<file path="config.mk">
export PLATFORM = asap7
export DESIGN_NAME = gesture_frame_ctrl
export DESIGN_NICKNAME = d
export VERILOG_FILES = /design/src/rtl/gesture_frame_ctrl_pkg.sv /design/src/rtl/frame_geom_meas.sv /design/src/rtl/gesture_frame_ctrl.sv
export SDC_FILE = /design/constraint.sdc
export NUM_CORES = 1
export LEC_CHECK = 0
export ABC_AREA = 1
export BUFFER_PORTS_ARGS = -buffer_cell BUFx2_ASAP7_75t_R
export CORE_ASPECT_RATIO = 0.6
export CORE_MARGIN = 1.5
export CORE_UTILIZATION = 65
export CORNER = TC
export CTS_BUF_LIST = BUFx8_ASAP7_75t_R
export DETAILED_ROUTE_END_ITERATION = 7
export GPL_TIMING_DRIVEN = 0
export PLACE_DENSITY = 0.88
export SYNTH_ARGS = -nofsm -noshare
export SYNTH_HDL_FRONTEND = slang
export SYNTH_SLANG_ARGS = --single-unit
</file>
<file path="constraint.sdc">
# times in ps, capacitances in fF
create_clock -name clk -period 460 [get_ports clk]
set_input_delay 46 -clock clk [delete_from_list [all_inputs] [get_ports clk]]
set_output_delay 46 -clock clk [all_outputs]
set_load 1 [all_outputs]
</file>
<file path="src/rtl/gesture_frame_ctrl_pkg.sv">
// Shared encodings for the gesture frame sequencer: FSM state codes and
// processing-mode codes understood by the downstream rgb2ycbcr / gesture chain.
package gesture_frame_ctrl_pkg;

  localparam logic [2:0] ST_IDLE = 3'd0;
  localparam logic [2:0] ST_SKIP = 3'd1;
  localparam logic [2:0] ST_ARM  = 3'd2;
  localparam logic [2:0] ST_RUN  = 3'd3;
  localparam logic [2:0] ST_GAP  = 3'd4;

  localparam logic [1:0] MODE_RGB     = 2'd0;
  localparam logic [1:0] MODE_YCBCR   = 2'd1;
  localparam logic [1:0] MODE_MASK    = 2'd2;
  localparam logic [1:0] MODE_OVERLAY = 2'd3;

endpackage

</file>
<file path="src/rtl/frame_geom_meas.sv">
// Frame geometry tracker: vsync/valid edge detect, saturating pixel/line
// counters and a per-frame geometry error flag.
module frame_geom_meas
  import gesture_frame_ctrl_pkg::*;
#(
  parameter int EXP_PIX  = 640,
  parameter int EXP_LINE = 480,
  parameter int CNT_W    = 12
) (
  input  logic             clk,
  input  logic             rst_n,
  input  logic             in_vsync,
  input  logic             in_clken,
  input  logic             in_valid,
  output logic             vs_rise,
  output logic             vs_fall,
  output logic             err,
  output logic [CNT_W-1:0] pix_last,
  output logic [CNT_W-1:0] line_cnt
);

  logic             vs_d;
  logic             val_d;
  logic             line_end;
  logic             err_q;
  logic [CNT_W-1:0] pix_cnt;

  function automatic logic [CNT_W-1:0] sat_inc(input logic [CNT_W-1:0] v);
    return (&v) ? v : v + CNT_W'(1);
  endfunction

  assign vs_rise  = in_vsync & ~vs_d;
  assign vs_fall  = ~in_vsync & vs_d;
  assign line_end = val_d & ~in_valid & in_vsync;

  // The line-count check is folded in combinationally so the FSM sees the
  // complete verdict on the same edge that samples vs_fall.
  assign err = err_q | (line_cnt != CNT_W'(EXP_LINE));

  always_ff @(posedge clk) begin
    if (!rst_n) begin
      vs_d     <= 1'b0;
      val_d    <= 1'b0;
      pix_cnt  <= '0;
      line_cnt <= '0;
      pix_last <= '0;
      err_q    <= 1'b0;
    end else begin
      vs_d  <= in_vsync;
      val_d <= in_valid;

      if (vs_rise || line_end)
        pix_cnt <= '0;
      else if (in_clken && in_valid)
        pix_cnt <= sat_inc(pix_cnt);

      if (vs_rise)
        line_cnt <= '0;
      else if (line_end)
        line_cnt <= sat_inc(line_cnt);

      if (vs_rise)
        pix_last <= '0;
      else if (line_end)
        pix_last <= pix_cnt;

      if (vs_rise)
        err_q <= 1'b0;
      else if ((line_end && (pix_cnt != CNT_W'(EXP_PIX))) ||
               (vs_fall && (line_cnt != CNT_W'(EXP_LINE))))
        err_q <= 1'b1;
    end
  end

endmodule

</file>
<file path="src/rtl/gesture_frame_ctrl.sv">
// Frame-level sequencer between camera capture and the gesture pipeline:
// skips settling frames, gates processing on whole frames, reports geometry.
module gesture_frame_ctrl
  import gesture_frame_ctrl_pkg::*;
#(
  parameter int SKIP_FRAMES = 10,
  parameter int EXP_PIX     = 640,
  parameter int EXP_LINE    = 480,
  parameter int CNT_W       = 12
) (
  input  logic             clk,
  input  logic             rst_n,
  input  logic             ctrl_start,
  input  logic             ctrl_stop,
  input  logic [1:0]       mode_req,
  input  logic             in_vsync,
  input  logic             in_clken,
  input  logic             in_valid,
  output logic             proc_en,
  output logic [1:0]       mode_cur,
  output logic             frame_start,
  output logic             frame_done,
  output logic             frame_err,
  output logic [15:0]      frame_cnt,
  output logic [CNT_W-1:0] meas_pix,
  output logic [CNT_W-1:0] meas_line,
  output logic             busy
);

  localparam int SKIP_W = (SKIP_FRAMES > 1) ? $clog2(SKIP_FRAMES) : 1;
  localparam logic [SKIP_W-1:0] SKIP_LAST =
    (SKIP_FRAMES > 0) ? SKIP_W'(SKIP_FRAMES - 1) : '0;

  logic              vs_rise;
  logic              vs_fall;
  logic              geom_err;
  logic [CNT_W-1:0]  pix_last;
  logic [CNT_W-1:0]  line_cnt;

  logic [2:0]        state;
  logic [2:0]        state_n;
  logic [SKIP_W-1:0] skip_cnt;
  logic [SKIP_W-1:0] skip_cnt_n;
  logic              stop_pend;
  logic              stop_pend_n;
  logic              accept;
  logic              finish;

  frame_geom_meas #(
    .EXP_PIX  (EXP_PIX),
    .EXP_LINE (EXP_LINE),
    .CNT_W    (CNT_W)
  ) u_geom (
    .clk      (clk),
    .rst_n    (rst_n),
    .in_vsync (in_vsync),
    .in_clken (in_clken),
    .in_valid (in_valid),
    .vs_rise  (vs_rise),
    .vs_fall  (vs_fall),
    .err      (geom_err),
    .pix_last (pix_last),
    .line_cnt (line_cnt)
  );

  always_comb begin
    state_n     = state;
    skip_cnt_n  = skip_cnt;
    stop_pend_n = stop_pend;
    accept      = 1'b0;
    finish      = 1'b0;
    case (state)
      ST_IDLE: begin
        stop_pend_n = 1'b0;
        if (ctrl_start && !ctrl_stop) begin
          skip_cnt_n = '0;
          state_n    = (SKIP_FRAMES == 0) ? ST_ARM : ST_SKIP;
        end
      end
      ST_SKIP: begin
        if (ctrl_stop)
          state_n = ST_IDLE;
        else if (vs_fall) begin
          if (skip_cnt == SKIP_LAST)
            state_n = ST_ARM;
          else
            skip_cnt_n = skip_cnt + SKIP_W'(1);
        end
      end
      // Entering on vs_rise only means a frame already under way is never taken.
      ST_ARM, ST_GAP: begin
        if (ctrl_stop)
          state_n = ST_IDLE;
        else if (vs_rise) begin
          accept  = 1'b1;
          state_n = ST_RUN;
        end
      end
      ST_RUN: begin
        if (ctrl_stop)
          stop_pend_n = 1'b1;
        if (vs_fall) begin
          finish      = 1'b1;
          stop_pend_n = 1'b0;
          state_n     = (stop_pend || ctrl_stop) ? ST_IDLE : ST_GAP;
        end
      end
      default: state_n = ST_IDLE;
    endcase
  end

  always_ff @(posedge clk) begin
    if (!rst_n) begin
      state       <= ST_IDLE;
      skip_cnt    <= '0;
      stop_pend   <= 1'b0;
      proc_en     <= 1'b0;
      mode_cur    <= 2'd0;
      frame_start <= 1'b0;
      frame_done  <= 1'b0;
      frame_err   <= 1'b0;
      frame_cnt   <= 16'd0;
      meas_pix    <= '0;
      meas_line   <= '0;
      busy        <= 1'b0;
    end else begin
      state       <= state_n;
      skip_cnt    <= skip_cnt_n;
      stop_pend   <= stop_pend_n;
      proc_en     <= (state_n == ST_RUN);
      busy        <= (state_n != ST_IDLE);
      frame_start <= accept;
      frame_done  <= finish;
      frame_err   <= finish & geom_err;
      if (accept)
        mode_cur <= mode_req;
      if (finish) begin
        frame_cnt <= frame_cnt + 16'd1;
        meas_pix  <= pix_last;
        meas_line <= line_cnt;
      end
    end
  end

endmodule

</file>
==> metrics, run 1 <==
Fmax 3206 MHz; initial DRC count 76; number of global-route vias before repair 4463; post-route clock period utilization 0.6782; Worst EP arrival 354 ps; Max Cap Viol 0; Final Skew 4.239 ps; dpl ws 145.3 ps; CTS tree built; Placement Rows 29; Seq cells post-synth 94; hold_buf cts 0; setup_tns 0 ps; Cell Pwr Density 5603 mW/mm²; Fillers 508; Synth Warn # 1; status complete, no violations; critical path, cell by cell NOR2x2 > NAND3x2 > NOR3x2 > NAND3x2 > NAND2x2 > AND2x2 > NOR2x2; Synth Instances 563; maximum VDD drop 0.002282 V; hpwl dp 989.3 µm; Critical Path RT 502 ps; sequential share of the synthesized area 0.3928; Netlist cell types 28; CP Class flop to flop; drt wl/cell 1.819 µm; clock tree buffer depth 2; Post-Syn Area per Cell 0.1239 µm²; All-Layer GR Usage 0.08836; I/O pins 56; die height 11.03 µm; post-detailed-route count of antenna-violating nets 0; Starting Density 0.6682; total number of vias 4715; worst-path fanout max 10; Final Hold Vio Count 0; later-pin clock latency in the skew report 56 ps; commonest cells after routing, fill and taps aside 117 x INVx1, 94 x DFFHQNx1, 75 x OA21x2; chip width 16.38 µm; worst slew pin tran 88.42 ps; RePlAce Congestion 0.5456; RSZ-0062 raised after global routing no; register area 27.41 µm²; cell area after synthesis 69.78 µm²; I/O Buffers 54; share of cells above drive strength 1 0.3175; Pleak 71.35 nW; Post-CTS Setup Repair Bufs 0; Clock Root Buffer BUFx8; global-route wire length before repair 2091 µm; clock sinks 94; setup ws final 148.0 ps; H-Tree Depth 3; Worst Setup Start Kind flop; Layout area overhead 11.09%; worst hold path class primary input to flop; die area 180.6 µm²; Initial DRT Pass Iterations 4; worst stage delay on the critical path 73 ps; slowest CP cell DFFHQNx1; CTS clk-pin slew, worst paths 17 ps; NumNets Final 637; Final Max Slew Viols 0; Hold Slack 15.50 ps; syn nets 572; largest net degree at the start of global routing 15; Resized cells post-CTS 0; total CTS buffers 9; most common cell after layout, fill and taps aside INVx1; GRT Residual Overflow 0; routed vias/inst 6.823; max_slew headroom 0.7237; Core Footprint 104.4 µm²; Total Wirelength 1257 µm; final setup fails 0; CP Capture Type flop; final core utilization 0.7423; DRC 0; multi-input logic area 35.79 µm²; Final min period 312.0 ps; # diodes 0
## metrics by stage
stage	power, mW	instances	instance area (µm²)
after detailed placement	0.2832	675	75.41
after floorplan	0.2786	563	69.78
after global placement	0.2828	675	75.41
after CTS	0.4360	691	77.52
after global routing	0.4443	691	77.52
final	0.4344	691	77.52
## final cells by class
class                      instances  share of cell area
multi-input combinational        334              0.4617
sequential                        94              0.3536
inverter                         117             0.06771
timing repair buffer              54             0.05078
clock buffer                      10             0.02257
tap                               58             0.02182
buffer                            18             0.01711
clock inverter                     6            0.004702
## worst max-delay path, delay by kind of cell (launching register included)
kind | cells | cell delay, ps
flops | 1 | 73
simple gates | 7 | 222
## routing by layer
| metal | vias to the layer above | part of all wire | wire length (µm) | track usage |
|---|---|---|---|---|
| M5 | 0 | 0.019 | 24 | 0.01887 |
| M7 | - | 0 | 0 | 0 |
| M4 | 37 | 0.12 | 147 | 0.03353 |
| M6 | 0 | 0 | 0 | 0 |
| M3 | 278 | 0.44 | 558 | 0.1553 |
| M1 | 1903 | - | - | - |
| M2 | 2497 | 0.42 | 527 | 0.2248 |
## state kept, by name (all words and copies together) (netlist names), 2 cells and up
signal           count
frame_cnt           16
u_geom.pix_last     12
u_geom.pix_cnt      12
meas_pix            12
meas_line           12
state                3
u_geom.line_cnt     12
mode_cur             2
skip_cnt             4
## cell usage after synthesis, drive strengths merged
cell,number,area [µm²]
OA211,3,0.3499
OA21,75,7.655
XOR2,10,1.604
INV,117,5.249
AOI21,35,4.082
BUF,18,1.327
XNOR2,1,0.1604
NOR3,7,1.254
NOR2,55,4.986
AND4,1,0.1021
NAND2,46,4.082
AOI211,1,0.1750
OAI21,23,2.683
AND2,17,1.487
OR4,7,0.7144
NAND3,21,3.630
AO21,16,1.400
OR3,6,0.5249
DFFHQN,94,27.41
AND3,9,0.7873
AND5,1,0.1166
## where the power goes
| part | leakage [nW] | total, mW | internal, mW | switching [mW] |
|---|---|---|---|---|
| combinational | 48.0 | 0.0287 | 0.0113 | 0.0174 |
| sequential | 20.6 | 0.246 | 0.244 | 0.00167 |
| clock | 2.72 | 0.160 | 0.0777 | 0.0823 |
| total | 71.3 | 0.434 | 0.333 | 0.101 |
## worst paths after layout
path                 startpoint                  to  slack, ps  depth (start not counted)
max          u_geom.line_cnt[0]  u_geom.line_cnt[1]        148                          7
min                    in_valid        u_geom.val_d         15                          2
max reg2reg  u_geom.line_cnt[0]  u_geom.line_cnt[1]        148                          7
min reg2reg  u_geom.pix_cnt[10]  u_geom.pix_cnt[10]         54                          1
## cells by family (layout without fill, tap and decap cells)
| logic type | Yosys count | in the layout | synth area share |
|---|---|---|---|
| AO/OA/AOI/OAI | 153 | 153 | 0.2342 |
| XOR/XNOR | 11 | 11 | 0.02528 |
| buffers and inverters | 135 | 205 | 0.09423 |
| flip-flops | 94 | 94 | 0.3928 |
| AND/OR/NAND/NOR | 170 | 170 | 0.2534 |
Note: power is estimated with default switching activity, not from simulation.
==> inputs of run 2 (changes only) <==
--- a/config.mk
+++ b/config.mk
@@ -9,12 +9,12 @@
 export BUFFER_PORTS_ARGS = -buffer_cell BUFx2_ASAP7_75t_R
 export CORE_ASPECT_RATIO = 0.6
 export CORE_MARGIN = 1.5
-export CORE_UTILIZATION = 65
+export CORE_UTILIZATION = 55
 export CORNER = TC
 export CTS_BUF_LIST = BUFx8_ASAP7_75t_R
 export DETAILED_ROUTE_END_ITERATION = 7
 export GPL_TIMING_DRIVEN = 0
-export PLACE_DENSITY = 0.88
+export PLACE_DENSITY = 0.8
 export SYNTH_ARGS = -nofsm -noshare
 export SYNTH_HDL_FRONTEND = slang
 export SYNTH_SLANG_ARGS = --single-unit
==> constraint.sdc (replaced) <==
# times in ps, capacitances in fF
create_clock -name clk -period 265 [get_ports clk]
set_input_delay 26.5 -clock clk [delete_from_list [all_inputs] [get_ports clk]]
set_output_delay 26.5 -clock clk [all_outputs]
set_load 1 [all_outputs]
==> run 2 against run 1 <==
Register-to-register slack lost 140 ps. Final cell count up 4.1%. Via count is 2.6% higher. Non-clock buffer count up 25. Design area grew 3.1%. Flip-flop and latch count unchanged. Clock skew fell by 0.36 ps. Clock power up 61%. First-iteration DRC count is 14% higher. Sequential power rose by 74%. Worst setup slack lost 140 ps. Critical path type unchanged. Critical endpoint is now frame_cnt[10]. Largest cell class unchanged.
==> metrics, run 2 (same netlist as run 1, synthesis figures left out) <==
commonest cells after routing, fill and taps aside 117 x INVx1, 91 x DFFHQNx1, 75 x OA21x2; Worst path most repeated cell NAND2x1; die height 11.73 µm (+6.3%); Net Switching 0.1710 mW (+69%); Final Hold Vio Count 0 (unchanged); Starting Density 0.5739 (-0.09423); maximum VDD drop 0.004048 V (+77%); I/O Buffers 54 (unchanged); Core Footprint 121.6 µm² (+16%); status complete, no violations; final setup fails 0 (unchanged); Buffers & Inverters on Critical Path 1 (+1); Clock Root Buffer BUFx8; Final Skew 3.877 ps (-0.3617 ps); worst-path fanout max 5 (-5); Fmax 3861 MHz (+20%); Layout area overhead 14.56%; share of cells above drive strength 1 0.3531 (+0.03558); Critical Path RT 308 ps (-194 ps); DRC 0 (unchanged); drt wl/cell 1.811 µm (-0.45%); worst hold path class primary input to flop; number of global-route vias before repair 4497 (+0.76%); CTS clk-pin slew, worst paths 17 ps (about the same); clock tree buffer depth 2 (unchanged); post-route clock period utilization 0.9773 (+0.2991); Max Cap Viol 0 (unchanged); initial DRC count 87 (+14%); M2 WL 577 µm (+9.5%); I/O pins 56 (unchanged); total number of vias 4836 (+2.6%); Clk pwr share 0.347 (-0.021); Final Total Pwr 0.7392 mW (+70%); CTS tree built; internal power 0.5681 mW (+71%); Comb power frac 0.075 (+0.009); most common cell after layout, fill and taps aside INVx1; Final Max Slew Viols 0 (unchanged); Placement Rows 31 (+6.9%); clock sinks 94 (unchanged); All-Layer GR Usage 0.07771 (-0.01066); GRT Residual Overflow 0 (unchanged); die area 205.7 µm² (+14%); post-detailed-route count of antenna-violating nets 0 (unchanged); share of total power in sequential cells 0.577 (+0.011); largest net degree at the start of global routing 20 (+5); # diodes 0 (unchanged); critical path, cell by cell INVx1 > AND3x2 > NAND2x2 > NOR3x1 > NAND2x1 > NAND2x1 > AND3x1; global-route wire length before repair 2083 µm (-0.38%); WL M4 125 µm (-15%); max_slew headroom 0.7289 (+0.005206); CP Capture Type flop; later-pin clock latency in the skew report 55 ps (about the same); Largest Register frame_cnt; slowest CP cell DFFHQNx1; routed vias/inst 6.726 (-1.4%); worst slew pin tran 86.75 ps (-1.666 ps); Initial DRT Pass Iterations 4 (unchanged); Cell Pwr Density 9246 mW/mm² (+65%); M3 Wirelength 570 µm (+2.2%); Total Wirelength 1302 µm (+3.6%); Worst EP arrival 302 ps (-52 ps); Net Sw Frac 0.2314 (-0.001876); number of flip-flops under the largest register name 16 (unchanged); Pleak 76.26 nW (+6.9%); Worst Setup Start Kind flop; RePlAce Congestion 0.5862 (+7.4%); chip width 17.54 µm (+7.1%); CP Class flop to flop; NumNets Final 662 (+3.9%); hpwl dp 1003 µm (+1.4%); total CTS buffers 9 (unchanged); Crit path max-delay family simple AND/OR/NAND/NOR gates; worst stage delay on the critical path 60 ps (-13 ps); Final min period 259.0 ps (-52.97 ps); setup_tns 0 ps (unchanged); H-Tree Depth 3 (unchanged)
[run 2: repair_timing]
item,in CTS,in global routing
setup buffers,3,21
gates resized for setup,6,7
endpoints found under the setup margin,48,38
hold endpoints to repair,2,0
pin swaps,1,3
hold buffers,2,0
[run 2: power groups by stage]
stage	combinational, mW	clock, mW	sequential (mW)
after floorplan	0.0418	0	0.442
after global placement	0.0492	0	0.442
after detailed placement	0.0497	0	0.442
after CTS	0.0508	0.257	0.428
after global routing	0.0582	0.270	0.426
final	0.0556	0.257	0.427
[run 2: area by class of cell]
type	instances	area (µm²)
well taps	62	1.808
inverters	117	5.293
flip-flops and latches	94	27.45
clock buffers	9	1.575
plain buffers	17	1.341
fillers	617	41.64
multi-input cells	334	35.94
repair buffers	80	6.240
clock inverters	6	0.2916
[run 2: worst reg2reg max path, stage delays in order (launching register included)]
cell and delay [ps]:
DFFHQNx1 60, INVx1 23, AND3x2 44, NAND2x2 23, NOR3x1 24, NAND2x1 28
NAND2x1 19, AND3x1 27
[run 2: layer usage]
metal / global-route usage / up-vias / share of wire
M4: 0.03025 / 40 / 0.096
M1: - / 1952 / -
M7: 0 / - / 0
M2: 0.1947 / 2604 / 0.44
M6: 0 / 0 / 0
M3: 0.1382 / 240 / 0.44
M5: 0.01666 / 0 / 0.022
[run 2: final timing paths]
| kind | cells past startpoint | slack [ps] | endpoint | from |
|---|---|---|---|---|
| setup / recovery | 7 | 6 | frame_cnt[10] | state[0] |
| hold reg to reg | 1 | 56 | u_geom.pix_cnt[10] | u_geom.pix_cnt[10] |
| setup reg to reg | 7 | 6 | frame_cnt[10] | state[0] |
| hold / removal | 3 | 10 | mode_cur[0] | mode_req[0] |
[run 2: stage by stage]
stage | setup slack [ps] | std cells | util | hold WS, ps | area [µm²]
after floorplan | -23.35 | 563 | - | 33.54 | 69.90
after global placement | -43.89 | 679 | 0.6221 | 52.83 | 75.64
after detailed placement | -47.40 | 679 | 0.6221 | 53.76 | 75.64
after CTS | 0.08946 | 698 | 0.6416 | 8.871 | 78.00
after global routing | -3.014 | 719 | 0.6575 | 7.955 | 79.94
final | 6.017 | 719 | 0.6575 | 10.17 | 79.94
